--- config.mk ---
export PLATFORM = asap7
export DESIGN_NAME = pipeline_stall_ctrl
export DESIGN_NICKNAME = d
export VERILOG_FILES = /design/src/rtl/pipeline_stall_ctrl.sv
export SDC_FILE = /design/constraint.sdc
export NUM_CORES = 1
export LEC_CHECK = 0
export BUFFER_PORTS_ARGS = -buffer_cell BUFx4_ASAP7_75t_R
export CAP_MARGIN = 0
export CORE_MARGIN = 1
export CORE_UTILIZATION = 45
export CORNER = TC
export DETAILED_ROUTE_END_ITERATION = 10
export HOLD_SLACK_MARGIN = 2.0
export PLACE_DENSITY = 0.71
export SLEW_MARGIN = 5
export SYNTH_ARGS = -nofsm -noshare
export SYNTH_HDL_FRONTEND = slang
export SYNTH_SLANG_ARGS = --single-unit
--- constraint.sdc ---
# times in ps, capacitances in fF
create_clock -name clk -period 490 [get_ports clk]
set_clock_uncertainty 15 [all_clocks]
set_input_delay 98 -clock clk [delete_from_list [all_inputs] [get_ports clk]]
set_output_delay 98 -clock clk [all_outputs]
set_load 2 [all_outputs]
--- src/rtl/pipeline_stall_ctrl.sv ---
// rtl/pipeline_stall_ctrl.sv - hazard, MDU-busy and memory-wait stall controller
//
// Purpose: drives PC and FD/DE/EM/MW pipeline register enables and bubble
// controls of a five-stage pipeline. Resolves, in priority order, data-memory
// wait, then data hazards (Tuse/Tnew) and MDU busy conflicts. Tracks MDU
// occupancy with a small down-counter FSM and keeps a saturating count of
// cycles in which the PC was frozen.
//
// Ports:
//   clk                     pipeline clock, rising edge
//   reset                   asynchronous active-low reset
//   D_rs, D_rt              D-stage source registers
//   D_Tuse_rs, D_Tuse_rt    cycles until D needs rs/rt (3 = unused)
//   D_is_md                 D instruction touches HI/LO or starts the MDU
//   E_A3, M_A3              E/M destination register (0 = none)
//   E_Tnew, M_Tnew          cycles until E/M result is forwardable
//   E_md_start, E_md_div    E instruction starts MDU; 1 = divide
//   dm_wait                 data memory not ready this cycle
//   PC_en..MW_en            register enables
//   DE_reset..MW_reset      synchronous bubble inserts
//   md_busy                 MDU computing
//   stall_cycles            saturating count of PC_en = 0 cycles
module pipeline_stall_ctrl #(
  parameter int MULT_CYCLES = 5,
  parameter int DIV_CYCLES  = 10,
  parameter int CNT_W       = 4
) (
  input  logic        clk,
  input  logic        reset,
  input  logic [4:0]  D_rs,
  input  logic [4:0]  D_rt,
  input  logic [1:0]  D_Tuse_rs,
  input  logic [1:0]  D_Tuse_rt,
  input  logic        D_is_md,
  input  logic [4:0]  E_A3,
  input  logic [4:0]  M_A3,
  input  logic [1:0]  E_Tnew,
  input  logic [1:0]  M_Tnew,
  input  logic        E_md_start,
  input  logic        E_md_div,
  input  logic        dm_wait,
  output logic        PC_en,
  output logic        FD_en,
  output logic        DE_en,
  output logic        EM_en,
  output logic        MW_en,
  output logic        DE_reset,
  output logic        EM_reset,
  output logic        MW_reset,
  output logic        md_busy,
  output logic [31:0] stall_cycles
);

  typedef enum logic {
    IDLE = 1'b0,
    BUSY = 1'b1
  } md_state_e;

  md_state_e        state_q, state_d;
  logic [CNT_W-1:0] count_q, count_d;
  logic [31:0]      stall_cycles_q, stall_cycles_d;

  logic stall_rs, stall_rt, stall_md, stall;

  // Register $0 never carries a real dependency, so it is excluded up front.
  always_comb begin
    stall_rs = (D_rs != 5'd0) &&
               (((E_A3 == D_rs) && (D_Tuse_rs < E_Tnew)) ||
                ((M_A3 == D_rs) && (D_Tuse_rs < M_Tnew)));
    stall_rt = (D_rt != 5'd0) &&
               (((E_A3 == D_rt) && (D_Tuse_rt < E_Tnew)) ||
                ((M_A3 == D_rt) && (D_Tuse_rt < M_Tnew)));
    // A start sitting in E counts as busy so a following HI/LO reader waits.
    stall_md = D_is_md && ((state_q == BUSY) || E_md_start);
    stall    = stall_rs || stall_rt || stall_md;
  end

  always_comb begin
    PC_en    = 1'b1;
    FD_en    = 1'b1;
    DE_en    = 1'b1;
    EM_en    = 1'b1;
    MW_en    = 1'b1;
    DE_reset = 1'b0;
    EM_reset = 1'b0;
    MW_reset = 1'b0;
    if (dm_wait) begin
      // Freeze everything up to M; writeback receives a bubble so the
      // instruction in W is not retired twice.
      PC_en    = 1'b0;
      FD_en    = 1'b0;
      DE_en    = 1'b0;
      EM_en    = 1'b0;
      MW_reset = 1'b1;
    end else if (stall) begin
      PC_en    = 1'b0;
      FD_en    = 1'b0;
      DE_reset = 1'b1;
    end
  end

  always_comb begin
    state_d        = state_q;
    count_d        = count_q;
    stall_cycles_d = stall_cycles_q;
    case (state_q)
      IDLE: begin
        // A start under dm_wait is left for the next cycle: the instruction
        // is held in E and presents the start again.
        if (E_md_start && !dm_wait) begin
          state_d = BUSY;
          count_d = E_md_div ? CNT_W'(DIV_CYCLES) : CNT_W'(MULT_CYCLES);
        end
      end
      BUSY: begin
        // The MDU keeps computing through memory waits.
        if (count_q <= CNT_W'(1)) begin
          state_d = IDLE;
          count_d = '0;
        end else begin
          count_d = count_q - CNT_W'(1);
        end
      end
      default: begin
        state_d = IDLE;
        count_d = '0;
      end
    endcase
    if (!PC_en && (stall_cycles_q != 32'hFFFF_FFFF)) begin
      stall_cycles_d = stall_cycles_q + 32'd1;
    end
  end

  always_ff @(posedge clk or negedge reset) begin
    if (!reset) begin
      state_q        <= IDLE;
      count_q        <= '0;
      stall_cycles_q <= '0;
    end else begin
      state_q        <= state_d;
      count_q        <= count_d;
      stall_cycles_q <= stall_cycles_d;
    end
  end

  assign md_busy      = (state_q == BUSY);
  assign stall_cycles = stall_cycles_q;

endmodule

# == Yosys cells after proc, flatten, opt, wreduce, memory -nomap -nowiden ==
# Cells that the tools add are included.
# totals
wordCells,48
n_memories,0
rom_bits,0
reg_bits,37
latchBits,0
ramBits,0
# classes
n_addsub,2
n_reduce_logical,18
muxes,13
eq_ne,6
n_lt_le_gt_ge,5
div,0
shifts,0
multipliers,0
bitwise,1
# ops
op,n
$add 32x1->32 const B,1
$ne 32x32->1 const B,1
$eq 5x5->1,4
$mux 4,3
$reduce_bool 5->1,2
$logic_and 1x1->1,9
$lt 2x2->1,4
$mux 1,8
$pmux 4 s2,1
$logic_or 1x1->1,5
$le 4x1->1 const B,1
$sub 4x1->4 const B,1
$logic_not 1->1,2
$ne 2x2->1 const B,1
$pmux 1 s2,1
$not 1->1,1

# == Longest topological paths before layout ==
# Gate-level depths: netlist of run 1.
# logic_depth
depth_word,10
ltp_mapped,9
depth_no_buf,8

# == Worst setup path after synthesis of run 1 ==
# No wires, ideal clock.
# synth_timing
path_type,in2out
startpoint,input D_Tuse_rt[1]
endpoint,output PC_en
arrival_ps,328.2
slack_ps,48.8
path_stages,8
path_cell_list,INVx1 AO22x1 AND5x1 AO22x1 AO211x2 INVx1 BUFx2 BUFx2
# synth_between
elab_chain_len,8
# synth_lines
element,line,rtl
"start, declared",33,"input logic [1:0] D_Tuse_rt,"
"$lt 2x2->1, on equally long branches","71, 72",
"$logic_and 1x1->1, on equally long branches","71, 72",
$logic_or 1x1->1 (*),71,(((E_A3 == D_rt) && (D_Tuse_rt < E_Tnew)) ||
$logic_and 1x1->1 (*),70,stall_rt = (D_rt != 5'd0) &&
$logic_or 1x1->1 (*) (2 in a row),75,stall = stall_rs || stall_rt || stall_md;
$mux 1 (*) (2 in a row),n/a,
"end, declared",42,"output logic PC_en,"
# Every way passes the cells marked *; elsewhere a longest branch is shown, timed or not.

# == Worst setup path in the final report of run 1 ==
# layout_timing
startpoint,input D_Tuse_rt[1]
endpoint,output PC_en
# layout_between
elab_chain_len,8
# layout_lines
element,line,rtl
"$lt 2x2->1, on equally long branches","71, 72",
"$logic_and 1x1->1, on equally long branches","71, 72",
$logic_or 1x1->1 (*),71,
$logic_and 1x1->1 (*),70,
$logic_or 1x1->1 (*) (2 in a row),75,
$mux 1 (*),95,end else if (stall) begin
$mux 1 (*),87,if (dm_wait) begin
# Marked as above.

==> results.toml, run 1 <==
[run_status]
status = "finished clean"

[sta]
worst_slack_ps = 63.8
slew_violations = 0
period_needed_ps = 426
rsz0062_at_grt = "no"
relSlewSlack_pct = 70.2
fmax_ghz = 2.35
worst_slew_pin_slew_ps = 95.5
hold_viol = 0
finalSetupTns_ps = 0
period_share_pct = 87.0
setup_viol = 0

[routing]
dr.pass1.iters = 3
postRouteAntennaNets = 0
drc_errors = 0
viasPerCell = 6.09
dr_wl_m4_um = 64
routed_wl_um = 688
drtIter0Drc = 65
m3_wirelength_um = 345
wl_per_cell_um = 1.63
dr_total_vias = 2562
m2Wirelength_um = 244

[die]
fp.coreArea_um2 = 76.5
die_h_um = 10.9
die_area_um2 = 119
fp.dieW_um = 10.9
rows = 32
start_util_pct = 46.7
io_pins = 75

[global_routing]
gr-total-overflow = 0
track_usage_pct = 7.49
grt_pass1_vias = 2561
grt_max_degree = 38
grt_pass1_wl_mm = 1.17

[worst_setup_path]
crit_required_ps = 377
reg2reg_from = "stall_cycles[8]"
start_kind = "primary input"
path_cells = "BUFx4 -> INVx1 -> AO22x1 -> AND5x1 -> AO22x1 -> AO211x2 -> INVx1 -> BUFx4"
path_delay_family = "buffers and inverters"
crit_type = "in -> out"
slowest_stage = "AND5x1"
r2r_cells = 7
critPathBufInv = 4
reg2reg_setup_slack_ps = 78
worstPathArrival_ps = 313
end_kind = "output port"
crit_fanout = 6
slowest_delay_ps = 40
r2r-end = "stall_cycles[2]"

[power_and_ir_drop]
power.density_nw_per_um2 = 8240
total_leakage_power_nw = 35.7
ir_drop_v = 0.00179

[cts]
max-clock-path-buffers = 2
hold_buffers = 0
cts.sink_count = 37
cts_tree = "done"
htree_levels = 2
post-cts-setup-buffers = 0
cts_resized = 0
clk_pin_slew_ps = 31
clk_latency_ps = 53
numCtsBuffers = 5
clk_root_buffer_cell = "BUFx2"

[synthesis]
synthTopCellsByArea = "DFFASRHQNx1 39%, XNOR2x2 13%, XNOR2x1 7.8%"
synth_warnings = 1
yosysTopAreaCellShare_pct = 39.2
synth.largest_area_cell = "DFFASRHQNx1"
ys_seq_area_share_pct = 39.2
synth_cell_types = 31
avgSynthCellArea_um2 = 0.144
netlist_instances = 248
synth_area_um2 = 35.7
synth-seq-cells = 37

[cells_and_area]
final_nets = 390
diodes = 0
final_cell_mix = "72 x BUFx4, 43 x INVx1, 38 x TIEHIx1, 37 x DFFASRHQNx1, 30 x XNOR2x2"
layout_commonest_cell = "BUFx4"
drive_above_1_share_pct = 39.8
synthToLayoutAreaGrowth_pct = 30.7

[place]
gp_congestion = 0.579
dp_slack_ps = 56.7
io_buffers = 72
place_hpwl_um = 570

[worst_hold_path]
hp-class = "in -> async"

[job]
maxCapViolCount = 0
[final cells by class]
cell class / instances / area [µm²]
multi-input combinational: 155 / 18.8
fill: 432 / 29.8
sequential: 37 / 14.0
tap: 64 / 1.87
tie: 39 / 1.71
inverter: 43 / 1.88
timing repair buffer: 75 / 7.61
clock buffer: 8 / 0.846
[registers in the layout, indices dropped and copies added, names as in the netlist]
name / flops
count_q: 4
md_busy: 1
stall_cycles: 32
[cell usage after synthesis (all sizes together)]
library cell and number:
XNOR2 46, INV 43, DFFASRHQN 37, OA21 13, AND3 12, OR4 12
OR5 12, BUF 11, OR3 10, AND4 9, NOR2 9, NAND2 5
OR2 5, AO22 4, AND5 3, AO21 3, AOI21 3, OA211 3
AND2 2, AO211 1, AO32 1, MAJ 1, OAI21 1, TIEHI 1
TIELO 1
[worst max path at each step]
stage / to / slack (ps) / depth (start not counted) / startpoint
5_1_grt: PC_en / 51 / 6 / md_busy
3_3_place_gp: stall_cycles[20] / 65 / 10 / D_Tuse_rt[1]
6_report: PC_en / 64 / 8 / D_Tuse_rt[1]
4_1_cts: PC_en / 62 / 6 / md_busy
2_1_floorplan: PC_en / 49 / 8 / D_Tuse_rt[1]
3_5_place_dp: stall_cycles[20] / 57 / 10 / D_Tuse_rt[1]
[where the power goes]
part	total (mW)	internal [mW]	switching, mW
Clock	0.0577	0.0294	0.0283
Combinational	0.171	0.0988	0.0724
Sequential	0.156	0.123	0.0331
Total	0.385	0.251	0.134
[through the flow]
stage	util, %	hold slack, ps	cell area [µm²]	instances	power, mW
5_1_grt	61.1	38.2	46.7	421	0.400
2_1_floorplan	-	43.9	37.4	285	0.267
6_report	61.1	39.7	46.7	421	0.385
3_3_place_gp	59.9	47.1	45.9	413	0.330
3_5_place_dp	59.9	48.2	45.9	413	0.332
4_1_cts	61.1	38.4	46.7	421	0.388
[metal layers]
metal / part of all wire [%] / GRT usage [%] / vias up
M3: 50 / 15.3 / 140
M2: 35 / 15.1 / 1385
M1: - / - / 994
M6: 0 / 0 / 0
M7: 0 / 0 / -
M4: 9.3 / 3.58 / 43
M5: 4.8 / 2.64 / 0
[logic make-up (layout without fill, tap and decap cells)]
kind of cell | Yosys count | count (layout) | synth area share [%]
AND/OR/NAND/NOR | 79 | 79 | 21.7
other | 2 | 39 | 0.245
flip-flops | 37 | 37 | 39.2
AO/OA/AOI/OAI | 29 | 29 | 9.18
buffers and inverters | 54 | 126 | 7.96
XOR/XNOR | 46 | 46 | 21.3
adder cells (fa/ha/maj) | 1 | 1 | 0.367
(Power assumes the default switching activity.)
==> run 2, diff against run 1 <==
Settings changed: ABC_AREA from default to 1, PLACE_DENSITY 0.71 to 0.69.
==> run 2 against run 1 <==
Wire length increased by 23%. Sequential power decreased by 28%. Combinational power fell by 2%. Flip-flop and latch count did not move. Largest cell class unchanged.
==> results.toml, run 2 <==
[cts]
cts.sink_count = 37
numCtsBuffers = 5
hold_buffers = 0
max-clock-path-buffers = 2
clk_latency_ps = 53
htree_levels = 2
clk_root_buffer_cell = "BUFx2"
clk_pin_slew_ps = 33
cts_tree = "done"
post-cts-setup-buffers = 0
cts_resized = 0

[worst_hold_path]
hp-class = "in -> async"

[synthesis]
avgSynthCellArea_um2 = 0.125
async_flop_share_pct = 100
synth_cell_types = 31
synth_warnings = 1
synth_most_common_cell = "NAND2x1"
synthTopCellsByCount = "84 x NAND2x1, 57 x INVx1, 42 x NOR2x1"
synth-seq-cells = 37
yosysTopAreaCellShare_pct = 29.8
synth.largest_area_cell = "DFFASRHQNx1"
synthTopCellsByArea = "DFFASRHQNx1 30%, NAND2x1 16%, XOR2x2 8.5%"
ys_seq_area_share_pct = 29.8
ys.flop_type = "DFFASRHQNx1"
synth_area_um2 = 47.0
netlist_instances = 376

[worst_setup_path]
reg2reg_from = "stall_cycles[3]"
r2r-end = "stall_cycles[11]"
start_kind = "primary input"
r2r_cells = 9
end_kind = "output port"
crit_required_ps = 377
worstPathArrival_ps = 314
crit_fanout = 6
reg2reg_setup_slack_ps = 94
crit_type = "in -> out"

[sta]
finalSetupTns_ps = 0
relSlewSlack_pct = 63.6
hold_viol = 0
period_needed_ps = 427
fmax_ghz = 2.34
worst_slew_pin_slew_ps = 116
holdWs_ps = 38.8
rsz0062_at_grt = "no"
slew_violations = 0
worst_slack_ps = 63.3
period_share_pct = 87.1
setup_viol = 0

[global_routing]
gr-total-overflow = 0
grt_pass1_wl_mm = 1.44
grt_pass1_vias = 3232
grt_max_degree = 38
track_usage_pct = 7.34

[cells_and_area]
nFillCells = 595
largest_reg_flops = 32
diodes = 0
final_nets = 516
drive_above_1_share_pct = 29.7
layout_commonest_cell = "NAND2x1"
synthToLayoutAreaGrowth_pct = 23.0
final_cell_mix = "84 x NAND2x1, 72 x BUFx4, 57 x INVx1, 42 x NOR2x1, 38 x TIEHIx1"

[routing]
dr.pass1.iters = 4
routed_wl_um = 844
dr_total_vias = 3191
drtIter0Drc = 53
postRouteAntennaNets = 0
viasPerCell = 5.74
drc_errors = 0
wl_per_cell_um = 1.52

[die]
rows = 37
fp.coreArea_um2 = 101
die_h_um = 12.2
fp.dieW_um = 12.2
start_util_pct = 46.3
die_area_um2 = 149
io_pins = 75

[power_and_ir_drop]
pwr-share-clk_pct = 14.6
total_power_uw = 328
switching_share_pct = 41.1
p_sw_uw = 135
ir_drop_v = 0.00312
power_frac_seq_pct = 34.5
pwr-share-comb_pct = 51.0
total_leakage_power_nw = 45.3
power.density_nw_per_um2 = 5670
power.internal_uw = 193

[place]
io_buffers = 72
place_hpwl_um = 684
dp_slack_ps = 61.4
gp_congestion = 0.530

[run_status]
status = "finished clean"

[job]
maxCapViolCount = 0
## run 2: cell count changes after synthesis, sizes merged, moves of 7 or more
| cell | change |
|---|---|
| AND4 | -8 |
| OR5 | -12 |
| XOR2 | +25 |
| NAND2 | +79 |
| OAI21 | +30 |
| OR3 | -9 |
| XNOR2 | -32 |
| AOI21 | +12 |
| OR4 | -10 |
| INV | +18 |
| OA21 | -8 |
| NOR2 | +34 |
| NAND3 | +7 |
## run 2: worst max path at each step
stage | start | to | slack [ps] | cells past startpoint
after floorplan | E_A3[2] | PC_en | 58 | 10
after global placement | E_Tnew[1] | FD_en | 62 | 11
after detailed placement | E_Tnew[1] | FD_en | 61 | 11
after CTS | E_Tnew[1] | FD_en | 61 | 11
after global routing | md_busy | FD_en | 48 | 6
final | E_Tnew[1] | FD_en | 63 | 11
## run 2: layout make-up
type | count | area [µm²] | share of cell area, %
Tap cell | 74 | 2.16 | 3.73
Tie cell | 39 | 1.71 | 2.95
Multi-Input combinational cell | 263 | 28.9 | 50.0
Sequential cell | 37 | 14.0 | 24.3
Clock buffer | 7 | 0.612 | 1.06
Inverter | 61 | 2.73 | 4.71
Timing Repair Buffer | 75 | 7.67 | 13.3
## run 2: worst max-delay path, cell delays in order
cell     delay (ps)
BUFx4            23
INVx1            19
NOR2x1           20
NOR2x1           14
NOR2x1           12
NAND2x1          13
NOR2x1           12
OAI21x1          14
NAND2x1          12
NOR3x1           32
BUFx4            41
## run 2: routing by layer
metal | GRT usage (%) | routed length (µm)
M2 | 14.4 | 297
M3 | 15.3 | 421
M4 | 3.96 | 93
M5 | 2.21 | 31
M6 | 0 | 0
M7 | 0 | 0
## run 2: through the flow
step	area (µm²)	std cells	utilization, %
floorplan	48.6	413	-
global route	57.8	556	57.0
CTS	57.8	556	57.0
finish	57.8	556	57.0
detailed placement	57.2	549	56.4
global placement	57.2	549	56.4
## run 2: logic make-up after synthesis
logic type / synth area share, %
other: 0.186
DFF: 29.8
AOI/OAI and AO/OA: 15.4
xor gates and xnor gates: 13.3
buffers and inverters: 8.41
and+or+nand+nor: 32.9
## run 2: power groups by stage
stage               combinational, mW  clock, mW  sequential (mW)
floorplan                       0.127          0            0.114
global placement                0.167          0            0.115
detailed placement              0.169          0            0.116
CTS                             0.169     0.0495            0.113
global route                    0.176     0.0516            0.115
finish                          0.167     0.0478            0.113
